--- config.mk ---
export PLATFORM = ihp-sg13g2
export DESIGN_NAME = alu_arbiter
export DESIGN_NICKNAME = d
export VERILOG_FILES = /design/src/rtl/alu_arbiter.sv
export SDC_FILE = /design/constraint.sdc
export NUM_CORES = 1
export LEC_CHECK = 0
export BUFFER_PORTS_ARGS = -buffer_cell sg13g2_buf_2
export CAP_MARGIN = 20
export CORE_MARGIN = 30
export CORE_UTILIZATION = 45
export CTS_CLUSTER_SIZE = 7
export DETAILED_ROUTE_END_ITERATION = 12
export MAX_ROUTING_LAYER = Metal4
export PLACE_DENSITY = 0.89
export SYNTH_ARGS = -nofsm -noshare
export SYNTH_HDL_FRONTEND = slang
export SYNTH_SLANG_ARGS = --single-unit
--- constraint.sdc ---
create_clock -name CLK -period 1.7 [get_ports CLK]
set_clock_uncertainty 0.1 [all_clocks]
set_input_delay 0.085 -clock CLK [delete_from_list [all_inputs] [get_ports CLK]]
set_output_delay 0.085 -clock CLK [all_outputs]
set_load 0.02 [all_outputs]
--- src/rtl/alu_arbiter.sv ---
// alu_arbiter: two-requester arbiter in front of a shared combinational ALU,
// with a two-stage issue/result pipeline.
//   CLK, RST (sync, active high)
//   reqN_valid/ready/aluop/porta/portb  : request channels, N = 0, 1
//   respN_valid/ready/out/negative/overflow/zero : response channels
//   alu_aluop/porta/portb -> ALU, alu_outputport/negative/overflow/zero <- ALU
//   Parameter RST_PRIO: requester preferred after reset.
//   Define ALU_ARB_FIXED_PRIO_EN to make requester 0 always win a tie.
module alu_arbiter #(
   parameter logic RST_PRIO = 1'b0
) (
   input  logic        CLK,
   input  logic        RST,
   input  logic        req0_valid,
   output logic        req0_ready,
   input  logic [3:0]  req0_aluop,
   input  logic [31:0] req0_porta,
   input  logic [31:0] req0_portb,
   input  logic        req1_valid,
   output logic        req1_ready,
   input  logic [3:0]  req1_aluop,
   input  logic [31:0] req1_porta,
   input  logic [31:0] req1_portb,
   output logic        resp0_valid,
   input  logic        resp0_ready,
   output logic [31:0] resp0_out,
   output logic        resp0_negative,
   output logic        resp0_overflow,
   output logic        resp0_zero,
   output logic        resp1_valid,
   input  logic        resp1_ready,
   output logic [31:0] resp1_out,
   output logic        resp1_negative,
   output logic        resp1_overflow,
   output logic        resp1_zero,
   output logic [3:0]  alu_aluop,
   output logic [31:0] alu_porta,
   output logic [31:0] alu_portb,
   input  logic [31:0] alu_outputport,
   input  logic        alu_negative,
   input  logic        alu_overflow,
   input  logic        alu_zero
);
   logic        s1_valid_q, s1_valid_d;
   logic [3:0]  s1_op_q, s1_op_d;
   logic [31:0] s1_a_q, s1_a_d;
   logic [31:0] s1_b_q, s1_b_d;
   logic        s1_tag_q, s1_tag_d;
   logic        s2_valid_q, s2_valid_d;
   logic [31:0] s2_out_q, s2_out_d;
   logic [2:0]  s2_flags_q, s2_flags_d;
   logic        s2_tag_q, s2_tag_d;
   logic        ptr_q, ptr_d;
   logic        s2_drain, s2_load, s1_load, gnt0, gnt1, accept;

   assign s2_drain = s2_valid_q && (s2_tag_q ? resp1_ready : resp0_ready);
   assign s2_load  = s1_valid_q && (!s2_valid_q || s2_drain);
   assign s1_load  = !s1_valid_q || s2_load;

`ifdef ALU_ARB_FIXED_PRIO_EN
   assign gnt0 = req0_valid;
   assign gnt1 = req1_valid && !req0_valid;
`else
   assign gnt0 = req0_valid && (!req1_valid || !ptr_q);
   assign gnt1 = req1_valid && (!req0_valid || ptr_q);
`endif

   assign req0_ready = gnt0 && s1_load && !RST;
   assign req1_ready = gnt1 && s1_load && !RST;
   assign accept     = req0_ready || req1_ready;

   always_comb begin
      s1_valid_d = s1_load ? accept : s1_valid_q;
      s1_op_d    = !s1_load ? s1_op_q : req1_ready ? req1_aluop : req0_ready ? req0_aluop : '0;
      s1_a_d     = !s1_load ? s1_a_q  : req1_ready ? req1_porta : req0_ready ? req0_porta : '0;
      s1_b_d     = !s1_load ? s1_b_q  : req1_ready ? req1_portb : req0_ready ? req0_portb : '0;
      s1_tag_d   = s1_load ? req1_ready : s1_tag_q;
      // A drain and a load on the same edge keep S2 full with the new result.
      s2_valid_d = s2_load ? 1'b1 : s2_drain ? 1'b0 : s2_valid_q;
      s2_out_d   = s2_load ? alu_outputport : s2_out_q;
      s2_flags_d = s2_load ? {alu_negative, alu_overflow, alu_zero} : s2_flags_q;
      s2_tag_d   = s2_load ? s1_tag_q : s2_tag_q;
      // Pointer names the loser of the last accepted request.
      ptr_d      = accept ? !req1_ready : ptr_q;
   end

   always_ff @(posedge CLK) begin
      if (RST) begin
         s1_valid_q <= 1'b0;
         s1_op_q    <= '0;
         s1_a_q     <= '0;
         s1_b_q     <= '0;
         s1_tag_q   <= 1'b0;
         s2_valid_q <= 1'b0;
         s2_out_q   <= '0;
         s2_flags_q <= '0;
         s2_tag_q   <= 1'b0;
         ptr_q      <= RST_PRIO;
      end else begin
         s1_valid_q <= s1_valid_d;
         s1_op_q    <= s1_op_d;
         s1_a_q     <= s1_a_d;
         s1_b_q     <= s1_b_d;
         s1_tag_q   <= s1_tag_d;
         s2_valid_q <= s2_valid_d;
         s2_out_q   <= s2_out_d;
         s2_flags_q <= s2_flags_d;
         s2_tag_q   <= s2_tag_d;
         ptr_q      <= ptr_d;
      end
   end

   assign alu_aluop = s1_valid_q ? s1_op_q : '0;
   assign alu_porta = s1_valid_q ? s1_a_q : '0;
   assign alu_portb = s1_valid_q ? s1_b_q : '0;

   assign resp0_valid    = s2_valid_q && !s2_tag_q;
   assign resp1_valid    = s2_valid_q && s2_tag_q;
   assign resp0_out      = resp0_valid ? s2_out_q : '0;
   assign resp1_out      = resp1_valid ? s2_out_q : '0;
   assign resp0_negative = resp0_valid && s2_flags_q[2];
   assign resp0_overflow = resp0_valid && s2_flags_q[1];
   assign resp0_zero     = resp0_valid && s2_flags_q[0];
   assign resp1_negative = resp1_valid && s2_flags_q[2];
   assign resp1_overflow = resp1_valid && s2_flags_q[1];
   assign resp1_zero     = resp1_valid && s2_flags_q[0];
endmodule

--- ihp-sg13g2_excerpts/config.mk ---
# Some lines of ihp-sg13g2/config.mk
# A value set with ?= is a default, which the design's own settings replace.
export DONT_USE_CELLS += \
sg13g2_lgcp_1 \
sg13g2_sighold \
sg13g2_slgcp_1 \
sg13g2_dfrbp_2
export MIN_ROUTING_LAYER    ?= Metal2
export MAX_ROUTING_LAYER    ?= Metal5
--- ihp-sg13g2_excerpts/tech.lef ---
# Some lines of ihp-sg13g2/lef/sg13g2_tech.lef
LAYER Metal2
  TYPE ROUTING ;
  DIRECTION VERTICAL ;
  PITCH 0.48 ;
  WIDTH 0.20 ;
END Metal2
LAYER Metal3
  TYPE ROUTING ;
  DIRECTION HORIZONTAL ;
  PITCH 0.42 ;
  WIDTH 0.20 ;
END Metal3
LAYER Metal4
  TYPE ROUTING ;
  DIRECTION VERTICAL ;
  PITCH 0.48 ;
  WIDTH 0.20 ;
END Metal4
LAYER Metal5
  TYPE ROUTING ;
  DIRECTION HORIZONTAL ;
  PITCH 0.42 ;
  WIDTH 0.20 ;
END Metal5
# Some lines of ihp-sg13g2/lef/sg13g2_stdcell.lef
SITE CoreSite
  CLASS CORE ;
  SIZE 0.48 BY 3.78 ;
END CoreSite
--- ihp-sg13g2_excerpts/setRC.tcl ---
# Some lines of ihp-sg13g2/setRC.tcl
# Resistance in kohm and capacitance in pF, per um of wire. Final timing uses extracted values instead.
set_layer_rc -layer Metal2 -resistance 2.53519E-03 -capacitance 1.69121E-04
set_layer_rc -layer Metal3 -resistance 1.54329E-03 -capacitance 1.82832E-04
set_layer_rc -layer Metal4 -resistance 6.31424E-04 -capacitance 1.66454E-04
set_layer_rc -layer Metal5 -resistance 6.84051E-04 -capacitance 8.57431E-05
set_wire_rc -signal -resistance 2.07259E-03 -capacitance 1.73072E-04
set_wire_rc -clock -resistance 2.48603E-03 -capacitance 1.44812E-04
--- ihp-sg13g2_excerpts/cells.lib ---
/* An excerpt, not the whole library; the values are those that the flow read. It holds, for a
   selection of cell families, the type with the most instances after synthesis of run 1. It also
   covers part of the worst setup path after synthesis of run 1. Some of that path's arcs have their
   delay table, in full. Of an arc's conditions, only those that set its delay on the path are kept.
   The other tables are samples, cut to their first index points. Other cells, attributes and tables
   are omitted. */
/* ihp-sg13g2/lib/sg13g2_stdcell_typ_1p20V_25C.lib */
library (sg13g2_stdcell_typ_1p20V_25C) {
  delay_model : table_lookup;
  capacitive_load_unit (1,pf);
  leakage_power_unit : "1pW";
  time_unit : "1ns";
  voltage_unit : "1V";
  nom_temperature : 25;
  nom_voltage : 1.2;
  operating_conditions (sg13g2_stdcell_typ_1p20V_25C) {
    process : 1;
    temperature : 25;
    voltage : 1.2;
  }
  power_lut_template (POWER_7x7ds1) {
    variable_1 : input_transition_time;
    variable_2 : total_output_net_capacitance;
  }
  lu_table_template (TIMING_DELAY_7x7ds1) {
    variable_1 : input_net_transition;
    variable_2 : total_output_net_capacitance;
  }
  power_lut_template (passive_POWER_7x1ds1) {
    variable_1 : input_transition_time;
  }
  cell (sg13g2_a221oi_1) {
    area : 14.5152;
    cell_leakage_power : 157.856;
    pin (Y) {
      direction : "output";
      function : "!((A1*A2)+(B1*B2)+C1)";
      max_capacitance : 0.3;
    }
    pin (A1) {
      direction : "input";
      capacitance : 0.00296655;
    }
    pin (A2) {
      direction : "input";
      capacitance : 0.00300247;
    }
    pin (B1) {
      direction : "input";
      capacitance : 0.00292453;
    }
    pin (B2) {
      direction : "input";
      capacitance : 0.00302059;
    }
    pin (C1) {
      direction : "input";
      capacitance : 0.0028559;
    }
  }
  cell (sg13g2_and2_1) {
    area : 9.072;
    cell_leakage_power : 137.61;
    pin (X) {
      direction : "output";
      function : "(A*B)";
      max_capacitance : 0.3;
      internal_power () {
        related_pin : "B";
        rise_power (POWER_7x7ds1) {
          index_1 ("0.0186, 0.0966");
          index_2 ("0.001, 0.0234");
          values ( \
            "0.00794628, 0.00835555", \
            "0.00769558, 0.00806195" \
          );
        }
      }
    }
    pin (A) {
      direction : "input";
      capacitance : 0.00254256;
    }
    pin (B) {
      direction : "input";
      capacitance : 0.00253612;
    }
  }
  cell (sg13g2_buf_1) {
    area : 7.2576;
    cell_leakage_power : 110.317;
    pin (X) {
      direction : "output";
      function : "A";
      max_capacitance : 0.3;
    }
    pin (A) {
      direction : "input";
      capacitance : 0.00226339;
    }
  }
  cell (sg13g2_buf_16) {
    area : 45.36;
    pin (X) {
      direction : "output";
      function : "A";
      max_capacitance : 4.8;
      timing () {
        related_pin : "A";
        timing_sense : positive_unate;
        timing_type : combinational;
        cell_rise (TIMING_DELAY_7x7ds1) {
          index_1 ("0.0186, 0.0966, 0.174, 0.3294, 0.6408, 1.263, 2.5074");
          index_2 ("0.001, 0.3744, 0.624, 1.0368, 1.728, 2.88, 4.8");
          values ( \
            "0.0559696, 0.129942, 0.174003, 0.246122, 0.366899, 0.567565, 0.901839", \
            "0.09361, 0.168776, 0.212744, 0.284899, 0.405533, 0.606663, 0.940961", \
            "0.118026, 0.195208, 0.238981, 0.311206, 0.431669, 0.632459, 0.966917", \
            "0.153532, 0.234971, 0.278392, 0.350112, 0.470125, 0.670778, 1.00496", \
            "0.20233, 0.294003, 0.336776, 0.408536, 0.527923, 0.72739, 1.06152", \
            "0.267844, 0.375442, 0.419163, 0.490642, 0.60992, 0.808407, 1.14129", \
            "0.357741, 0.487835, 0.534002, 0.609052, 0.728364, 0.926306, 1.25873" \
          );
        }
      }
    }
    pin (A) {
      direction : "input";
      capacitance : 0.0170499;
    }
  }
  cell (sg13g2_dfrbpq_1) {
    area : 48.9888;
    cell_leakage_power : 510.516;
    pin (Q) {
      direction : "output";
      function : "IQ";
      max_capacitance : 0.3;
    }
    pin (CLK) {
      direction : "input";
      capacitance : 0.00276968;
      internal_power () {
        rise_power (passive_POWER_7x1ds1) {
          index_1 ("0.0186, 0.0966");
          values ( \
            "0.0110468, 0.0106605" \
          );
        }
      }
    }
    pin (D) {
      direction : "input";
      capacitance : 0.00141962;
    }
    pin (RESET_B) {
      direction : "input";
      capacitance : 0.00508666;
    }
    ff (IQ,IQN) {
      clear : "RESET_B'";
      clocked_on : "CLK";
      next_state : "D";
    }
  }
  cell (sg13g2_mux2_2) {
    area : 19.9584;
    pin (X) {
      direction : "output";
      function : "(!S*A0)+(S*A1)";
      max_capacitance : 0.6;
      timing () {
        related_pin : "S";
        timing_sense : negative_unate;
        timing_type : combinational;
        when : "(A0 * !A1)";
        cell_fall (TIMING_DELAY_7x7ds1) {
          index_1 ("0.0186, 0.0966, 0.174, 0.3294, 0.6408, 1.263, 2.5074");
          index_2 ("0.001, 0.0468, 0.078, 0.1296, 0.216, 0.36, 0.6");
          values ( \
            "0.15996, 0.238554, 0.27659, 0.335951, 0.43254, 0.592519, 0.858846", \
            "0.193317, 0.272163, 0.310003, 0.369416, 0.466192, 0.626262, 0.892759", \
            "0.214624, 0.293276, 0.331283, 0.390525, 0.48729, 0.647503, 0.913652", \
            "0.245266, 0.323874, 0.36169, 0.42102, 0.517797, 0.677954, 0.944068", \
            "0.28999, 0.36845, 0.406695, 0.465923, 0.56268, 0.722743, 0.98889", \
            "0.352524, 0.431608, 0.469421, 0.528779, 0.62552, 0.785975, 1.05203", \
            "0.437078, 0.517357, 0.555379, 0.61486, 0.71183, 0.872073, 1.13843" \
          );
        }
      }
    }
    pin (A0) {
      direction : "input";
      capacitance : 0.00277208;
    }
    pin (A1) {
      direction : "input";
      capacitance : 0.00287527;
    }
    pin (S) {
      direction : "input";
      capacitance : 0.00504218;
    }
  }
  cell (sg13g2_nor3_1) {
    area : 9.072;
    cell_leakage_power : 95.0841;
    pin (Y) {
      direction : "output";
      function : "!(A+B+C)";
      max_capacitance : 0.3;
    }
    pin (A) {
      direction : "input";
      capacitance : 0.00301098;
    }
    pin (B) {
      direction : "input";
      capacitance : 0.00302226;
    }
    pin (C) {
      direction : "input";
      capacitance : 0.00289876;
    }
  }
}
=== Use of the excerpt's cells after synthesis of run 1 ===
{| class="wikitable"
|+ Instances and area
! library cell !! count !! area of all instances (um^2)
|-
| and2_1 || 141 || 1,279.2
|-
| dfrbpq_1 || 108 || 5,290.8
|-
| nor3_1 || 71 || 644.1
|-
| a221oi_1 || 68 || 987.0
|-
| buf_1 || 38 || 275.8
|-
| mux2_2 || 7 || 139.7
|-
| buf_16 || 3 || 136.1
|-
| types not in the excerpt (15) || 177 || 1,974.1
|-
| total || 613 || 10,726.7
|}

=== Worst setup path after synthesis of run 1, arc by arc ===
No wires, ideal clock.

* Path type: flip-flop to flip-flop
* Launch clock arrival: 0.0000 ns

{| class="wikitable"
|+ Arcs
! library cell !! timing arc !! transitions !! input transition (ns) !! fanout !! output load (pF) !! arc delay (ns) !! arrival at the output (ns)
|-
| dfrbpq_1 || CLK to Q || rise to rise || 0.0000 || 4 || 0.0136 || 0.1839 || 0.1839
|-
| mux2_2 || S to X || rise to fall || 0.0654 || 4 || 0.0130 || 0.2005 || 0.3844
|-
| o21ai_1 || A2 to Y || fall to rise || 0.0512 || 1 || 0.0087 || 0.1260 || 0.5104
|-
| buf_8 || A to X || rise to rise || 0.1245 || 9 || 0.0825 || 0.1353 || 0.6457
|-
| buf_16 || A to X || rise to rise || 0.0573 || 10 || 0.0510 || 0.0846 || 0.7303
|-
| mux2_1 || S to X || rise to fall || 0.0283 || 1 || 0.0026 || 0.1476 || 0.8778
|-
| nor2b_2 || B_N to Y || fall to fall || 0.0345 || 1 || 0.0014 || 0.0781 || 0.9560
|}

* Arrival: 0.9560 ns
* Data required time: 1.4737 ns
* Slack: 0.5178 ns

==> results_dict.tcl, run 1 <==
set metrics [dict create \
    outcome "finished, violations left" \
    violations "fanout limit, setup timing" \
    crit_family "buffers and inverters" \
    cts_sinks 108 \
    critPathMaxStageDelay_ns 0.40 \
    p_per_area_nw_per_um2 385.3 \
    final_util_pct 78.03 \
    critPathBufInv 4 \
    grt_overflow_total 0 \
    ant_nets 0 \
    drive_gt1_share_pct 31.79 \
    drt-metal2-wl_um 24730 \
    die_area_um2 45960 \
    placed_cell_area_um2 14490 \
    wl_um 45560 \
    drv_slew 0 \
    grt_max_degree 17 \
    cpMaxStageDelayCell "dlygate4sd3_1" \
    ys_ff_latch 108 \
    syn-cell-area_um2 10730 \
    fp.dieH_um 214.4 \
    maxCapViolCount 0 \
    fanout_violations 1 \
    vdd_ir_drop_max_mv 5.421 \
    wl_metal3_um 14410 \
    relSlewSlack_pct 88.38 \
    fin_area_um2 18180 \
    hold_class "input port to flop" \
    synth.distinct_cells 22 \
    fin_ws_ns -0.05872 \
    arrival_ns 1.79 \
    clk_latency_ns 0.30 \
    crit_top_cell "buf_8" \
    drt_iter0_drc 806 \
    grt_use_total_pct 17.59 \
    viasPerCell 6.052 \
    final_net_count 1452 \
    grt_pass1_wl_um 63050 \
    start_kind "flop" \
    clk_path_buf_depth 2 \
    yosysSeqAreaShare_pct 49.32 \
    hold_violations 0 \
    clockRootBuffer "buf_8" \
    chipWidth_um 214.4 \
    path_max_fanout 8 \
    drc_errors 0 \
    well_tap_count 0 \
    worst_pin_slew_ns 0.2913 \
    cts_tree "built" \
    area_delta_synth_final_pct 69.47 \
    num_antenna_cells 0 \
    hpwl_um 29230 \
    path_cells "mux2_2 > nor3_2 > buf_8 > buf_2 > buf_8 > a221oi_1 > dlygate4sd3_1 > nor3_1" \
    critPathCaptureType "flop" \
    setup_viol 1 \
    synthCells 613 \
    leakagePower_uw 0.5156 \
    final.min_clock_period_ns 1.759 \
    rrSetupSlack_ns -0.06 \
    via_count 7729 \
    io-pin-count 319 \
    fmax_ghz 0.5686 \
    core_um2 23300 \
    wl_per_cell_um 35.68 \
    initial_core_util_pct 46.04 \
    place.gp.congestion 0.7298 \
    io_buffer_count 318 \
    rows 40 \
    clk_pin_slew_worst_paths_ns 0.03 \
    wl_metal4_um 6420 \
    drt_pass1_iterations 7 \
    avgSynthCellArea_um2 17.50 \
    place_ws_ns 0.1998 \
    numCtsBuffers 17 \
    antenna_found_initial 0 \
    h-tree-depth 4 \
    grt_pass1_vias 7463 \
    crit_type "flop to flop" \
    crit_required_ns 1.73 \
    period_share_pct 103.5 \
    yosys_warnings 1 \
]
## per-stage QoR
step / setup TNS [ns] / std cells / hold slack (ns) / total power, uW
3_3_place_gp: 0 / 1077 / 0.1933 / 4488
2_1_floorplan: 0 / 720 / 0.1105 / 4195
5_1_grt: -0.09812 / 1277 / 0.05126 / 7196
3_5_place_dp: 0 / 1079 / 0.1966 / 4517
6_report: -0.05872 / 1277 / 0.03969 / 7004
4_1_cts: 0 / 1274 / 0.02517 / 6929
## cell families after synthesis
group           Yosys count  share of synthesized area, %
buf+inv                  68                         7.172
mux                      37                         6.377
flops                   108                         49.32
simple gates            326                         27.44
compound gates           73                         9.624
other cells               1                       0.06766
## registers in the layout, indices dropped and copies added, names as in the netlist
register    cells
s1_a_q         32
s1_b_q         32
s2_out_q       32
s1_op_q         4
s2_flags_q      3
ptr_q           1
s1_tag_q        1
s1_valid_q      1
s2_tag_q        1
s2_valid_q      1
## final cells by class
cell class,count,area [um^2]
fillers,850,5118
clock buffers,17,749.3
clock inverters,4,21.77
tie cells,108,783.8
flip-flops and latches,108,5293
inverters,4,21.77
multi-input cells,436,4667
repair buffers,600,6643
## path summary, 6_finish.rpt
kind                          from                 endpoint  cells past startpoint
min reg2reg  s1_tag_q$_SDFFE_PP0P_    s1_tag_q$_SDFFE_PP0P_                      2
max reg2reg  s2_tag_q$_SDFFE_PP0P_  s1_b_q[28]$_SDFFE_PP0P_                      8
min                    resp1_ready  s2_valid_q$_SDFFE_PP0P_                      4
max          s2_tag_q$_SDFFE_PP0P_  s1_b_q[28]$_SDFFE_PP0P_                      8
## what timing repair did
action	CTS	global route
endpoints found under the hold margin	105	0
hold buffers	174	0
resized for setup	1	17
setup buffers	0	3
pin swaps	0	1
cloned	0	0
endpoints found under the setup margin	2	42
## worst min-delay path, stage by stage
cell and delay, ns:
buf_2 0.06, mux2_2 0.12, nand2b_1 0.08, a21oi_1 0.06
## per-layer routing
metal,vias up,share of wire [%],track usage [%]
Metal3,650,32,13.95
Metal5,-,0,-
Metal1,3436,-,-
Metal2,3643,54,35.71
Metal4,0,14,4.100
## cells in the mapped netlist, drive strengths merged
cell    number  area share, %
nor2b       36            4.1
nor3        72            6.2
nand2b       2           0.17
tiehi        1          0.068
and2       141             12
o21ai        1          0.085
a21oi        4           0.34
nand3b       1           0.12
a221oi      68            9.2
mux2        37            6.4
dfrbpq     108             49
nor2        71            4.8
inv          4           0.20
nand2        3           0.20
buf         64            7.0
## cell usage in the layout (no fill, tap or decap), types with 3 or more instances in the layout
| master | instances |
|---|---|
| mux2_1 | 30 |
| buf_4 | 4 |
| nor2b_1 | 6 |
| buf_2 | 339 |
| nor2_1 | 70 |
| buf_16 | 16 |
| buf_1 | 79 |
| and2_1 | 139 |
| a21oi_1 | 4 |
| a221oi_1 | 68 |
| nor2b_2 | 30 |
| nor3_1 | 71 |
| tiehi | 108 |
| mux2_2 | 7 |
| buf_8 | 5 |
| inv_1 | 8 |
| nand2_1 | 3 |
| dlygate4sd3_1 | 174 |
| dfrbpq_1 | 107 |
## where the power goes
group	total (uW)	internal, uW	switching (uW)
Combinational	1130	647	481
Clock	2160	1420	738
Sequential	3720	3640	75.9
Total	7000	5710	1290
Power figures use the tool's default switching activity.
==> inputs of run 2 (changes only) <==
--- a/config.mk
+++ b/config.mk
@@ -11,8 +11,9 @@
 export CORE_UTILIZATION = 45
 export CTS_CLUSTER_SIZE = 7
 export DETAILED_ROUTE_END_ITERATION = 12
+export GPL_ROUTABILITY_DRIVEN = 0
 export MAX_ROUTING_LAYER = Metal4
-export PLACE_DENSITY = 0.89
+export PLACE_DENSITY = 0.77
 export SYNTH_ARGS = -nofsm -noshare
 export SYNTH_HDL_FRONTEND = slang
 export SYNTH_SLANG_ARGS = --single-unit
==> run 2 against run 1 <==
The run ends with hold timing, fanout limit unresolved. Setup slack better by 0.097 ns. Clock power about the same. Via count shrank 6.9%. Utilization is 0.26 points lower. Total power fell by 0.57%. Cell area decreased by 0.34%. Global-route usage is 1.6 points lower. Fmax grew 5.8%. Final cell count decreased by 0.55%.
==> results_dict.tcl, run 2 (synthesis results as in run 1) <==
set metrics [dict create \
    violations "hold timing, fanout limit" \
    power_uw 6964 \
    clk_pin_slew_worst_paths_ns 0.03 \
    placed_cells 1078 \
    outcome "finished, violations left" \
    critPathCaptureType "flop" \
    final.min_clock_period_ns 1.662 \
    h-tree-depth 4 \
    cts_sinks 108 \
    grt_max_degree 17 \
    io-pin-count 319 \
    chipWidth_um 214.4 \
    maxCapViolCount 0 \
    rrSetupSlack_ns 0.04 \
    cp.depth 8 \
    numCtsBuffers 17 \
    reg_top3 "s1_a_q (32), s1_b_q (32), s2_out_q (32)" \
    hold_violations 2 \
    initial_core_util_pct 46.04 \
    cts_tree "built" \
    die_area_um2 45960 \
    clockRootBuffer "buf_8" \
    cpMaxStageDelayCell "dlygate4sd3_1" \
    critPathMaxStageDelay_ns 0.41 \
    path_cells "mux2_2 > nor3_2 > buf_8 > buf_4 > buf_2 > a221oi_1 > dlygate4sd3_1 > nor3_1" \
    drive_gt1_share_pct 31.89 \
    r2r-start "s2_tag_q$_SDFFE_PP0P_" \
    area_delta_synth_final_pct 68.89 \
    reg2reg_to "s1_b_q[4]$_SDFFE_PP0P_" \
    grt_pass1_vias 7275 \
    final_common_cell "buf_2" \
    arrival_ns 1.72 \
    viasPerCell 5.668 \
    final.setup.tns_ns 0 \
    crit_family "buffers and inverters" \
    crit_start "s2_tag_q$_SDFFE_PP0P_" \
    drt_pass1_iterations 5 \
    antenna_found_initial 0 \
    drc_errors 0 \
    critPathCapture "s1_b_q[4]$_SDFFE_PP0P_" \
    num_antenna_cells 0 \
    p_per_area_nw_per_um2 384.4 \
    crit_required_ns 1.76 \
    core_um2 23300 \
    start_kind "flop" \
    grt_pass1_wl_um 58590 \
    leakagePower_uw 0.5152 \
    ff2ff_path_depth 8 \
    grt_overflow_total 0 \
    grt_use_total_pct 16.03 \
    clk_latency_ns 0.29 \
    drv_slew 0 \
    drt_iter0_drc 554 \
    vdd_ir_drop_max_mv 4.407 \
    hold_class "input port to flop" \
    wl_per_cell_um 32.61 \
    well_tap_count 0 \
    crit_type "flop to flop" \
    critPathBufInv 4 \
    clk_path_buf_depth 2 \
    fmax_ghz 0.6017 \
    hpwl_um 27930 \
    relSlewSlack_pct 90.13 \
    rows 40 \
    worst_pin_slew_ns 0.2474 \
    final_net_count 1445 \
    fanout_violations 1 \
    ant_nets 0 \
    fp.dieH_um 214.4 \
    wl_um 41420 \
    period_share_pct 97.76 \
    path_max_fanout 8 \
    via_count 7198 \
    finalNonFillerCells 1270 \
    whs_ns -0.01284 \
    io_buffer_count 318 \
    final_cell_mix "buf_2 (335), dlygate4sd3_1 (168), and2_1 (139)" \
    setup_viol 0 \
]
-- run 2: cell type report --
type                            count  area (um^2)
Fill cell                         873         5180
Sequential cell                   108         5293
Timing Repair Buffer              593         6563
Clock buffer                       17        749.3
Multi-Input combinational cell    436         4685
Inverter                            4        21.77
Clock inverter                      4        21.77
Tie cell                          108        783.8
-- run 2: tightest hold or removal path: cells and delay by family --
family          cells  cell delay [ns]
compound gates      1             0.14
buf+inv             1             0.06
simple gates        1             0.06
-- run 2: per-stage QoR --
stage                     util [%]  setup slack (ns)  area [um^2]  hold WS [ns]
after global placement       62.17            0.3319        14480        0.1905
final                        77.76           0.03808        18120      -0.01284
after detailed placement     62.17            0.2946        14480        0.1954
after CTS                    77.61          0.003504        18080      0.001403
after floorplan                  -            0.5178        11500        0.1105
after global routing         77.76          -0.01378        18120      -0.03495
-- run 2: worst min path at each step --
stage,depth (start not counted),startpoint,to
detailed placement,2,s1_b_q[3]$_SDFFE_PP0P_,s1_b_q[3]$_SDFFE_PP0P_
CTS,3,req0_portb[28],s1_b_q[28]$_SDFFE_PP0P_
global placement,2,ptr_q$_SDFFE_PP0P_,ptr_q$_SDFFE_PP0P_
floorplan,2,req0_valid,ptr_q$_SDFFE_PP0P_
finish,3,req1_porta[26],s1_a_q[26]$_SDFFE_PP0P_
global route,3,req1_porta[26],s1_a_q[26]$_SDFFE_PP0P_
-- run 2: timing repair --
| action | 4_1_cts | 5_1_grt |
|---|---|---|
| endpoints found under the hold margin | 104 | 0 |
| setup buffers | 0 | 2 |
| resized for setup | 0 | 20 |
| hold buffers | 173 | 0 |
| setup endpoints to repair | 0 | 35 |
-- run 2: layer usage --
layer   GRT usage (%)  share of wire, %  wire (um)  up-vias
Metal5              -                 0          0        -
Metal4          1.351               7.5       3116        0
Metal3          17.13                42      17470      422
Metal2          29.31                50      20840     3355
Metal1              -                 -          -     3421
-- run 2: power breakdown --
| group | total [uW] | internal (uW) | switching, uW |
|---|---|---|---|
| logic | 1110 | 647 | 458 |
| registers | 3720 | 3640 | 73.2 |
| clock network | 2140 | 1420 | 725 |
